File: src/rtl/present_pkg.sv
// Shared definitions for the PRESENT-80 encryption core.
package present_pkg;

  localparam int PRESENT_BLOCK_W = 64;
  localparam int PRESENT_KEY_W   = 80;
  localparam int PRESENT_ROUNDS  = 31;

  typedef enum logic [1:0] {
    IDLE = 2'd0,
    RUN  = 2'd1,
    DONE = 2'd2
  } present_state_e;

endpackage

File: src/rtl/key_addition.sv
// XOR of the cipher state with a 64-bit round key.
module key_addition (
  input  logic [63:0] state_in,
  input  logic [63:0] round_key,
  output logic [63:0] state_out
);

  assign state_out = state_in ^ round_key;

endmodule

File: src/rtl/merge_0.sv
// Reassembles 16 nibbles into a 64-bit word; nibble 0 lands in bits [3:0].
module merge_0 (
  input  logic [15:0][3:0]  nib,
  output logic [63:0]       dout
);

  assign dout = nib;

endmodule

File: src/rtl/perm.sv
// PRESENT bit permutation: bit i moves to 16*i mod 63, bit 63 stays put.
module perm (
  input  logic [63:0] din,
  output logic [63:0] dout
);

  for (genvar i = 0; i < 64; i++) begin : g_bit
    localparam int DST = (i == 63) ? 63 : ((i * 16) % 63);
    assign dout[DST] = din[i];
  end

endmodule

File: src/rtl/present_key_update.sv
// One step of the PRESENT-80 key schedule for round counter rnd.
module present_key_update
  import present_pkg::*;
(
  input  logic [PRESENT_KEY_W-1:0] key_in,
  input  logic [4:0]               rnd,
  output logic [PRESENT_KEY_W-1:0] key_out
);

  logic [PRESENT_KEY_W-1:0] key_rot;
  logic [3:0]               top_sb;

  assign key_rot = {key_in[18:0], key_in[79:19]};

  sbox u_sbox (
    .din  (key_rot[79:76]),
    .dout (top_sb)
  );

  // Substituted top nibble, counter folded into bits [19:15].
  always_comb begin
    key_out         = key_rot;
    key_out[79:76]  = top_sb;
    key_out[19:15]  = key_rot[19:15] ^ rnd;
  end

endmodule

File: src/rtl/sbox.sv
// PRESENT 4-bit substitution box.
module sbox (
  input  logic [3:0] din,
  output logic [3:0] dout
);

  // Table lookup of the PRESENT S-box.
  always_comb begin
    dout = 4'h0;
    case (din)
      4'h0: dout = 4'hC;
      4'h1: dout = 4'h5;
      4'h2: dout = 4'h6;
      4'h3: dout = 4'hB;
      4'h4: dout = 4'h9;
      4'h5: dout = 4'h0;
      4'h6: dout = 4'hA;
      4'h7: dout = 4'hD;
      4'h8: dout = 4'h3;
      4'h9: dout = 4'hE;
      4'hA: dout = 4'hF;
      4'hB: dout = 4'h8;
      4'hC: dout = 4'h4;
      4'hD: dout = 4'h7;
      4'hE: dout = 4'h1;
      4'hF: dout = 4'h2;
      default: dout = 4'h0;
    endcase
  end

endmodule

File: src/rtl/split_0.sv
// Splits a 64-bit word into 16 nibbles; nibble 0 is bits [3:0].
module split_0 (
  input  logic [63:0]       din,
  output logic [15:0][3:0]  nib
);

  assign nib = din;

endmodule

File: src/rtl/present_enc_core.sv
// Iterative PRESENT-80 encryption core, one round per clock.
//
// state | meaning
// IDLE  | waiting for a plaintext/key, in_ready high
// RUN   | executing rounds 1..ROUNDS, inputs ignored
// DONE  | ciphertext presented, held until out_ready
module present_enc_core
  import present_pkg::*;
#(
  parameter int ROUNDS = PRESENT_ROUNDS
) (
  input  logic                       clk,
  input  logic                       rst_n,
  input  logic                       in_valid,
  output logic                       in_ready,
  input  logic [PRESENT_BLOCK_W-1:0] in_pt,
  input  logic [PRESENT_KEY_W-1:0]   in_key,
  output logic                       out_valid,
  input  logic                       out_ready,
  output logic [PRESENT_BLOCK_W-1:0] out_ct
);

  localparam logic [4:0] LAST_RND = 5'(ROUNDS);

  present_state_e              fsm, fsm_nxt;
  logic [PRESENT_BLOCK_W-1:0]  st, t, sb_out, st_next, whitened;
  logic [PRESENT_KEY_W-1:0]    key, key_next;
  logic [4:0]                  rnd;
  logic [15:0][3:0]            nib_in, nib_out;
  logic                        load, step;

  key_addition u_round_add (
    .state_in  (st),
    .round_key (key[79:16]),
    .state_out (t)
  );

  split_0 u_split (
    .din (t),
    .nib (nib_in)
  );

  for (genvar n = 0; n < 16; n++) begin : g_sbox
    sbox u_sbox (
      .din  (nib_in[n]),
      .dout (nib_out[n])
    );
  end

  merge_0 u_merge (
    .nib  (nib_out),
    .dout (sb_out)
  );

  perm u_perm (
    .din  (sb_out),
    .dout (st_next)
  );

  present_key_update u_key_update (
    .key_in  (key),
    .rnd     (rnd),
    .key_out (key_next)
  );

  // Final whitening uses the round key left in the register after the last update.
  key_addition u_final_add (
    .state_in  (st),
    .round_key (key[79:16]),
    .state_out (whitened)
  );

  assign out_ct = out_valid ? whitened : '0;

  // State register.
  always_ff @(posedge clk or negedge rst_n) begin
    if (!rst_n) fsm <= IDLE;
    else        fsm <= fsm_nxt;
  end

  // Next state and handshake outputs; DONE can retire and reload in one edge.
  always_comb begin
    fsm_nxt   = fsm;
    in_ready  = 1'b0;
    out_valid = 1'b0;
    load      = 1'b0;
    step      = 1'b0;
    case (fsm)
      IDLE: begin
        in_ready = 1'b1;
        if (in_valid) begin
          load    = 1'b1;
          fsm_nxt = RUN;
        end
      end
      RUN: begin
        step = 1'b1;
        if (rnd == LAST_RND) fsm_nxt = DONE;
      end
      DONE: begin
        out_valid = 1'b1;
        if (out_ready) begin
          in_ready = 1'b1;
          if (in_valid) begin
            load    = 1'b1;
            fsm_nxt = RUN;
          end else begin
            fsm_nxt = IDLE;
          end
        end
      end
      default: fsm_nxt = IDLE;
    endcase
  end

  // Cipher state, key register and round counter.
  always_ff @(posedge clk or negedge rst_n) begin
    if (!rst_n) begin
      st  <= '0;
      key <= '0;
      rnd <= '0;
    end else if (load) begin
      st  <= in_pt;
      key <= in_key;
      rnd <= 5'd1;
    end else if (step) begin
      st  <= st_next;
      key <= key_next;
      rnd <= rnd + 5'd1;
    end
  end

endmodule

File: config.mk
export PLATFORM = ihp-sg13g2
export DESIGN_NAME = present_enc_core
export DESIGN_NICKNAME = d
export VERILOG_FILES = /design/src/rtl/present_pkg.sv /design/src/rtl/key_addition.sv /design/src/rtl/merge_0.sv /design/src/rtl/perm.sv /design/src/rtl/present_key_update.sv /design/src/rtl/sbox.sv /design/src/rtl/split_0.sv /design/src/rtl/present_enc_core.sv
export SDC_FILE = /design/constraint.sdc
export NUM_CORES = 1
export LEC_CHECK = 0
export BUFFER_PORTS_ARGS = -buffer_cell sg13g2_buf_2
export CAP_MARGIN = 0
export CORE_MARGIN = 35
export CORE_UTILIZATION = 30
export CTS_CLUSTER_DIAMETER = 30
export DETAILED_ROUTE_END_ITERATION = 6
export GPL_TIMING_DRIVEN = 0
export MAX_ROUTING_LAYER = Metal4
export PLACE_DENSITY_LB_ADDON = 0.05
export SYNTH_ARGS = -nofsm -noshare
export SYNTH_HDL_FRONTEND = slang
export SYNTH_HIERARCHICAL = 1
export SYNTH_SLANG_ARGS = --single-unit
export TNS_END_PERCENT = 50
File: constraint.sdc
create_clock -name clk -period 1.85 [get_ports clk]
set_clock_uncertainty 0.2 [all_clocks]
set_input_delay 0.555 -clock clk [delete_from_list [all_inputs] [get_ports clk]]
set_output_delay 0.555 -clock clk [all_outputs]
set_load 0.02 [all_outputs]
==> impl_metrics.py, run 1 <==
metrics = {
    "worst_setup_path": {
        "endpoint": "out_ct[56]",
        "worstPathArrival_ns": 1.32,
        "rrSetupSlack_ns": -0.01,
        "crit_start": "fsm[1]",
        "crit_fanout": 8,
        "crit_top_cell": "buf_8",
        "worst_path_max_delay_cell": "dfrbpq_2",
        "r2r-start": "key[31]",
        "r2r_cells": 11,
        "required_ns": 1.09,
        "crit_type": "flop to primary output",
        "cp-start-kind": "flop",
        "end_kind": "primary output",
        "reg2reg_to": "st[51]",
        "path_cells": "nor2b_2 > buf_8 > buf_1 > buf_8 > buf_8 > buf_8 > and2_1 > buf_8",
        "critPathMaxStageDelay_ns": 0.18,
    },
    "floorplanning": {
        "nWellTaps": 0,
        "dieArea_um2": 115000,
        "rows": 70,
        "initial_core_util": 0.306,
        "die_y_um": 339,
        "coreArea_um2": 71300,
        "fp.dieW_um": 339,
        "io_pins": 214,
    },
    "routing": {
        "wl_metal3_um": 32000,
        "wl_metal4_um": 408,
        "viasPerCell": 5.62,
        "wl_metal2_um": 34900,
        "drt_iter0_drc": 361,
        "dr_total_vias": 9343,
        "postRouteAntennaNets": 0,
        "wl_um": 67300,
        "wl_per_cell_um": 40.5,
        "firstDrtPassIters": 5,
        "drc": 0,
    },
    "cells_and_area": {
        "nFillCells": 4581,
        "layoutNonFillerInstCount": 1661,
        "post-route-cell-area_um2": 27500,
        "syn_to_final_growth_pct": 26.2,
        "antennaDiodeCount": 0,
        "layout-drive-gt1-share": 0.237,
        "nets": 1802,
        "final_core_util": 0.386,
        "regArea_um2": 7420,
        "multi_input_area_um2": 11200,
    },
    "placed_design": {
        "place_hpwl_um": 56000,
        "place_area_um2": 24300,
        "dp.cells": 1593,
        "gp_congestion": 0.649,
        "port-buffer-count": 213,
    },
    "timing": {
        "rsz0062_at_grt": "true",
        "finalSetupViolCount": 66,
        "tns_ns": -11.38,
        "final_hold_viol_count": 0,
        "min_period_over_period": 1.12,
        "drv_fanout": 1,
        "tightest_slew_ns": 0.477,
        "fin_ws_ns": -0.230,
        "period_needed_ns": 2.08,
        "slew_headroom": 0.810,
        "max_freq_ghz": 0.481,
        "drv_slew": 0,
    },
    "global_routing": {
        "grt_use_metal3": 0.130,
        "grt_antenna_before_repair": 0,
        "use_metal4": 0,
        "grt_max_degree": 17,
        "metal2_usage": 0.174,
        "grtUsageTotal": 0.104,
        "busiest_layer": "Metal2",
        "grt_pass1_vias": 10300,
        "globalRouteOverflowTotal": 0,
        "grt_pass1_wl_um": 91700,
    },
    "synthesis": {
        "yosys_warnings": 26,
        "netlist_area_um2": 21800,
        "netlist_instances": 1294,
        "ys_top_cells_by_area": "dfrbpq_1 (34%), mux2_1 (24%), xor2_1 (8.9%)",
        "synthMuxAreaShare": 0.242,
        "synth_seq_cells": 151,
        "synth_top_cell_by_area": "dfrbpq_1",
        "synth_xor_xnor_area_share": 0.112,
        "synth_top_area_frac": 0.340,
        "synth_comb_area_leader": "multiplexers",
        "syn_avg_cell_area_um2": 16.8,
        "ys_types": 29,
        "synth-simple-area-share": 0.0981,
        "synth-compound-area-share": 0.0607,
        "synth_seq_area_share": 0.340,
        "synth.net_count": 1442,
    },
    "clock_tree": {
        "cts-root-buf": "buf_8",
        "cts_tree": "built",
        "path_clk_slew_ns": 0.03,
        "numCtsBuffers": 49,
        "cts.sinks": 151,
        "cts_max_level": 5,
        "ctsLongestPathBuffers": 3,
        "holdBufCountCts": 0,
        "clk_latency_ns": 0.39,
    },
    "worst_hold_path": {
        "min_from": "rnd[4]",
        "min_path_type": "flop to flop",
    },
    "status": {
        "status": "finished with violations",
        "failed_checks": "fanout limit, setup timing",
    },
    "flow_run": {
        "cap_violations": 0,
    },
}
[area by class of cell]
cell class,count,share of cell area
buffer,316,0.121
sequential,151,0.270
clock inverter,9,0.00178
timing repair buffer,314,0.145
clock buffer,49,0.0547
inverter,2,0.000396
multi-input combinational,820,0.408
[layer usage]
metal | share of wire | vias up
Metal5 | 0 | -
Metal4 | 0.0061 | 0
Metal3 | 0.48 | 48
Metal2 | 0.52 | 4309
Metal1 | - | 4986
[synth_stat cells]
cell,number
buf_8,33
nor2b_1,54
buf_1,265
nand4_1,1
nor2b_2,1
nand2b_2,1
dfrbpq_1,151
mux2_1,290
inv_1,2
xor2_1,134
xnor2_1,34
nand3b_1,18
a21oi_1,55
buf_4,9
o21ai_1,18
a22oi_1,17
or2_1,1
nand2_1,3
a221oi_1,17
or3_1,1
buf_16,7
nand2b_1,37
buf_2,7
and2_1,65
a21o_1,18
nand3_1,1
nand2_2,1
nor2_1,52
and4_1,1
[worst max-delay path: cells and delay by family (launching register included)]
kind | cells | cell delay [ns]
buffers and inverters | 6 | 0.53
DFF | 1 | 0.18
and+or+nand+nor | 2 | 0.22
[sequential cells by signal (all words and copies together), names as in the netlist]
| register | cells |
|---|---|
| rnd | 5 |
| fsm | 2 |
| key | 80 |
| st | 64 |
[through the flow]
step	hold slack, ns	worst slack, ns
2_1_floorplan	0.0994	0.239
3_3_place_gp	0.132	-1.38
3_5_place_dp	0.126	-1.35
4_1_cts	0.109	-0.291
5_1_grt	0.106	-0.329
6_report	0.147	-0.230
[placed cells by master, fill, tap and decap left out, types with 2 or more instances in the layout]
cell type,Yosys,final
nor2b_2,1,2
nor2_1,52,52
and2_1,65,51
buf_16,7,33
buf_1,265,318
a21o_1,18,18
buf_4,9,20
nand2b_1,37,36
nand2_1,3,3
a22oi_1,17,17
a21oi_1,55,53
inv_1,2,11
a221oi_1,17,17
buf_2,7,176
and2_2,0,14
o21ai_1,18,18
dfrbpq_2,0,12
nand2b_2,1,2
dfrbpq_1,151,139
nand3b_1,18,18
mux2_1,290,290
a21oi_2,0,2
nor2b_1,54,53
buf_8,33,132
xor2_1,134,134
xnor2_1,34,34
[kinds of logic (layout without fill, tap and decap cells)]
kind of cell | count (synthesis) | in the layout
mux | 290 | 290
compound gates | 125 | 125
buf+inv | 323 | 690
flops | 151 | 151
simple gates | 237 | 237
xor+xnor | 168 | 168
[how the worst min path moves through the flow]
stage | to | cells past startpoint
after CTS | key[67] | 2
after global routing | key[34] | 2
after floorplan | fsm[1] | 2
after detailed placement | fsm[1] | 2
after global placement | fsm[1] | 2
final | fsm[1] | 2
[repair_timing]
action,in CTS,in global routing
setup buffers,8,8
setup endpoints to repair,191,130
resized for setup,122,72
pin swaps,5,6
Power of run 1 is not shown: default switching activity piles up to over one toggle a cycle in this logic, so the estimate is an artifact.
==> run 2: changes to the inputs <==
BUFFER_PORTS_ARGS = -buffer_cell sg13g2_buf_4   (was -buffer_cell sg13g2_buf_2)
PLACE_DENSITY_LB_ADDON = 0.25   (was 0.05)
==> run 2 against run 1 <==
The flow still finishes with violations (fanout limit, setup timing). Register-to-register slack better by 0.05 ns. Global-route usage down 0.36 points. Fmax up 2.9%. Non-clock buffer count unchanged. Critical path type unchanged. Final cell count unchanged.
==> impl_metrics.py, run 2 (synthesis gave the netlist of run 1 again) <==
metrics = {
    "status": {
        "status": "finished with violations",
        "failed_checks": "fanout limit, setup timing",
    },
    "routing": {
        "wl_metal3_um": 30700,
        "dr_total_vias": 9404,
        "firstDrtPassIters": 4,
        "wl_metal4_um": 1180,
        "drc": 0,
        "postRouteAntennaNets": 0,
        "drt_iter0_drc": 448,
        "wl_metal2_um": 33100,
        "wl_per_cell_um": 39.1,
        "wl_um": 64900,
        "viasPerCell": 5.66,
    },
    "clock_tree": {
        "cts_max_level": 5,
        "clk_latency_ns": 0.38,
        "ctsLongestPathBuffers": 3,
        "cts-root-buf": "buf_8",
        "cts.sinks": 151,
        "numCtsBuffers": 49,
        "path_clk_slew_ns": 0.03,
        "cts_tree": "built",
    },
    "floorplanning": {
        "rows": 70,
        "dieArea_um2": 115000,
        "nWellTaps": 0,
        "coreArea_um2": 71300,
        "die_y_um": 339,
        "io_pins": 214,
        "fp.dieW_um": 339,
        "initial_core_util": 0.306,
    },
    "cells_and_area": {
        "largest_register_ff_count": 80,
        "top_register": "key",
        "post-route-cell-area_um2": 28000,
        "nFillCells": 4420,
        "layout-drive-gt1-share": 0.235,
        "syn_to_final_growth_pct": 28.6,
        "multi_input_area_um2": 11200,
        "nets": 1802,
        "reg_top3": "key: 80 flops, st: 64 flops, rnd: 5 flops",
        "antennaDiodeCount": 0,
        "layoutNonFillerInstCount": 1661,
        "regArea_um2": 7410,
        "layout_common_cells": "buf_1 (319), mux2_1 (290), buf_4 (184), dfrbpq_1 (142), xor2_1 (134)",
        "mostFrequentLayoutCell": "buf_1",
    },
    "global_routing": {
        "grtUsageTotal": 0.100,
        "globalRouteOverflowTotal": 0,
        "grt_pass1_vias": 10100,
        "grt_pass1_wl_um": 89500,
        "grt_max_degree": 17,
        "grt_antenna_before_repair": 0,
    },
    "placed_design": {
        "dpl_worst_slack_ns": -1.24,
        "gp_congestion": 0.667,
        "place_area_um2": 25500,
        "port-buffer-count": 213,
        "dp.cells": 1591,
        "place_hpwl_um": 54600,
    },
    "worst_setup_path": {
        "worst_path_max_delay_cell": "dfrbpq_2",
        "crit_start": "fsm[1]",
        "critPathTopFamily": "buffers and inverters",
        "r2r-start": "st[43]",
        "cp-start-kind": "flop",
        "critPathMaxStageDelay_ns": 0.19,
        "crit_top_cell": "buf_8",
        "required_ns": 1.09,
        "crit_fanout": 8,
        "worstPathArrival_ns": 1.27,
        "end_kind": "primary output",
        "worst-path-buf-inv": 5,
        "crit_type": "flop to primary output",
        "path_cells": "nor2b_2 > buf_1 > buf_8 > buf_2 > buf_8 > and2_1 > buf_4",
    },
    "timing": {
        "tightest_slew_ns": 0.412,
        "whs_ns": 0.148,
        "finalSetupViolCount": 62,
        "period_needed_ns": 2.02,
        "fin_ws_ns": -0.171,
        "max_freq_ghz": 0.495,
        "rsz0062_at_grt": "true",
        "slew_headroom": 0.836,
        "final_hold_viol_count": 0,
        "drv_slew": 0,
        "drv_fanout": 1,
        "min_period_over_period": 1.09,
    },
    "worst_hold_path": {
        "min_path_type": "flop to flop",
        "min_from": "rnd[4]",
    },
    "flow_run": {
        "cap_violations": 0,
    },
}
## run 2: cell types whose count changed in the layout (fill, tap and decap cells not counted)
cell and delta:
a21oi_1 +2, and2_2 +1, nor2b_1 -2, buf_4 +164, dfrbpq_1 +3, nor2b_2 +2
buf_16 -3, a21oi_2 -2, and2_1 -1, buf_2 -145, dfrbpq_2 -3, buf_8 -17
buf_1 +1
## run 2: worst paths after layout
path | end | slack (ns) | cells after the start
max | out_ct[11] | -0.17 | 7
min | fsm[1] | 0.15 | 2
max reg2reg | st[10] | 0.04 | 10
min reg2reg | fsm[1] | 0.15 | 2
max in group asynchronous | key[15] | 0.19 | 6
min in group asynchronous | st[4] | 0.47 | 3
## run 2: layer usage
layer   global-route usage  up-vias  part of all wire
Metal5                   -        -                 0
Metal4             0.00148        0             0.018
Metal3               0.125      140              0.47
Metal2               0.167     4291              0.51
Metal1                   -     4973                 -
## run 2: area by class of cell
| type | count | share of cell area |
|---|---|---|
| sequential | 151 | 0.265 |
| timing repair buffer | 311 | 0.162 |
| multi-input combinational | 820 | 0.400 |
| buffer | 319 | 0.117 |
| clock buffer | 49 | 0.0537 |
| clock inverter | 9 | 0.00175 |
| inverter | 2 | 0.000389 |
## run 2: worst register-to-register path, delay by kind of cell, from the launching register on
family,cells,stage delay [ns]
XOR/XNOR,3,0.48
multiplexers,2,0.23
buffers and inverters,5,0.58
flip-flops,1,0.22
## run 2: repair_timing
item | CTS | global route
gates resized for setup | 118 | 30
pin swaps | 3 | 7
hold buffers | 0 | 0
setup endpoints to repair | 180 | 137
gates cloned | 0 | 0
setup buffers | 11 | 3
## run 2: stage by stage
step                       util  TNS, ns
after floorplan               -        0
final                     0.393    -7.02
after CTS                 0.393   -13.35
after global placement    0.349   -54.22
after detailed placement  0.358  -144.83
after global routing      0.393   -12.75
Power of run 2 is left out for the same reason.
==> run 3: changes to the inputs <==
CORE_UTILIZATION = 60   (was 30)
CTS_BUF_LIST = sg13g2_buf_4 sg13g2_buf_8   (was not set)
==> run 3 against run 2 <==
The flow still finishes with violations (fanout limit, setup timing). Critical endpoint is now out_ct[34]. Die area fell by 41%. First-iteration DRC count rose by 71%. Fmax is 1.4% higher. Via count rose by 6.7%. Core utilization up 40 points. Global-route usage grew 5.4 points. Clock-buffer cell count did not move. Routed wire length down 8.5%.
==> impl_metrics.py, run 3 (synthesis gave the netlist of run 1 again) <==
metrics = {
    "status": {
        "status": "finished with violations",
        "failed_checks": "fanout limit, setup timing",
    },
    "routing": {
        "viasPerCell": 6.05,
        "drt_iter0_drc": 765,
        "dr_total_vias": 10000,
        "wl_um": 59400,
        "wl_per_cell_um": 35.8,
        "firstDrtPassIters": 5,
        "drc": 0,
        "postRouteAntennaNets": 0,
    },
    "global_routing": {
        "grt_max_degree": 17,
        "globalRouteOverflowTotal": 0,
        "grt_pass1_wl_um": 84000,
        "grt_antenna_before_repair": 0,
        "grt_pass1_vias": 10200,
        "grtUsageTotal": 0.154,
    },
    "worst_hold_path": {
        "min_path_type": "flop to flop",
        "min_from": "rnd[2]",
    },
    "placed_design": {
        "dp.cells": 1591,
        "port-buffer-count": 213,
        "gp_congestion": 0.679,
        "place_hpwl_um": 47400,
    },
    "timing": {
        "tightest_slew_ns": 0.378,
        "finalSetupViolCount": 65,
        "min_period_over_period": 1.08,
        "max_freq_ghz": 0.502,
        "fin_ws_ns": -0.143,
        "rsz0062_at_grt": "true",
        "drv_slew": 0,
        "slew_headroom": 0.849,
        "drv_fanout": 1,
        "period_needed_ns": 1.99,
        "final_hold_viol_count": 0,
    },
    "worst_setup_path": {
        "crit_top_cell": "buf_16",
        "crit_fanout": 8,
        "crit_type": "flop to primary output",
        "required_ns": 1.09,
        "crit_start": "fsm[1]",
        "rrSetupSlack_ns": -0.01,
        "worstPathArrival_ns": 1.24,
        "path_cells": "nor2b_2 > buf_8 > buf_16 > buf_16 > buf_16 > and2_2 > buf_8",
        "end_kind": "primary output",
        "r2r-start": "key[19]",
        "worst_path_max_delay_cell": "dfrbpq_2",
        "critPathMaxStageDelay_ns": 0.19,
        "cp-start-kind": "flop",
    },
    "clock_tree": {
        "path_clk_slew_ns": 0.03,
        "cts-root-buf": "buf_8",
        "cts_tree": "built",
        "cts_max_level": 5,
        "cts.sinks": 151,
        "ctsLongestPathBuffers": 3,
        "clk_latency_ns": 0.31,
        "numCtsBuffers": 49,
        "holdBufCountCts": 0,
    },
    "floorplanning": {
        "nWellTaps": 0,
        "io_pins": 214,
        "initial_core_util": 0.619,
        "fp.dieW_um": 261,
        "coreArea_um2": 35200,
        "rows": 49,
        "dieArea_um2": 67900,
        "die_y_um": 261,
    },
    "cells_and_area": {
        "syn_to_final_growth_pct": 28.6,
        "reg_top3": "key: 80 flops, st: 64 flops, rnd: 5 flops",
        "nets": 1800,
        "layout_common_cells": "buf_1 (323), mux2_1 (290), buf_4 (169), buf_8 (150), dfrbpq_1 (145)",
        "top_register": "key",
        "final_core_util": 0.795,
        "layoutNonFillerInstCount": 1659,
        "layout-drive-gt1-share": 0.227,
        "mostFrequentLayoutCell": "buf_1",
        "antennaDiodeCount": 0,
        "largest_register_ff_count": 80,
    },
    "flow_run": {
        "cap_violations": 0,
    },
}
-- run 3: cell types whose count changed in the layout (fill, tap and decap cells not counted), moves of 3 or more --
| cell | delta |
|---|---|
| buf_16 | -11 |
| and2_2 | -6 |
| dfrbpq_2 | -3 |
| buf_2 | -15 |
| dfrbpq_1 | +3 |
| and2_1 | +6 |
| buf_4 | -15 |
| buf_8 | +35 |
| buf_1 | +4 |
-- run 3: stage by stage --
step / TNS [ns] / hold WS, ns / worst slack [ns] / area, µm²
6_report: -6.39 / 0.158 / -0.143 / 28000
3_3_place_gp: -22.79 / 0.125 / -0.182 / 24900
5_1_grt: -10.53 / 0.176 / -0.208 / 28000
2_1_floorplan: 0 / 0.0994 / 0.239 / 21800
4_1_cts: -6.33 / 0.144 / -0.150 / 27500
3_5_place_dp: -93.21 / 0.136 / -1.05 / 25500
-- run 3: path summary, 6_finish.rpt --
check | to | cells past startpoint
worst max register to register | st[48] | 11
min in group asynchronous | st[15] | 3
worst max-delay path | out_ct[34] | 7
max in group asynchronous | st[43] | 5
worst min-delay path | rnd[2] | 2
worst min register to register | rnd[2] | 2
-- run 3: cell type report --
type / count / area, µm²
inverters: 2 / 10.9
repair buffers: 310 / 4820
plain buffers: 318 / 3370
clock buffers: 49 / 1160
fillers: 1364 / 7200
clock inverters: 9 / 49.0
flip-flops and latches: 151 / 7410
multi-input cells: 820 / 11200
-- run 3: per-layer routing --
layer / up-vias / global-route usage / routed length (µm)
Metal3: 381 / 0.181 / 26400
Metal2: 4676 / 0.269 / 30000
Metal4: 0 / 0.00490 / 3000
Metal5: - / - / 0
Metal1: 4976 / - / -
-- run 3: critical path, delay by kind of cell (launching register included) --
family / cells / cell delay, ns
buf+inv: 5 / 0.43
flops: 1 / 0.19
simple gates: 2 / 0.30
-- run 3: repair_timing --
action                     4_1_cts  5_1_grt
setup buffers                    9        4
gates resized for setup         97       67
setup endpoints to repair      162      184
pin swaps                        4        6
Power of run 3 is left out for the same reason.
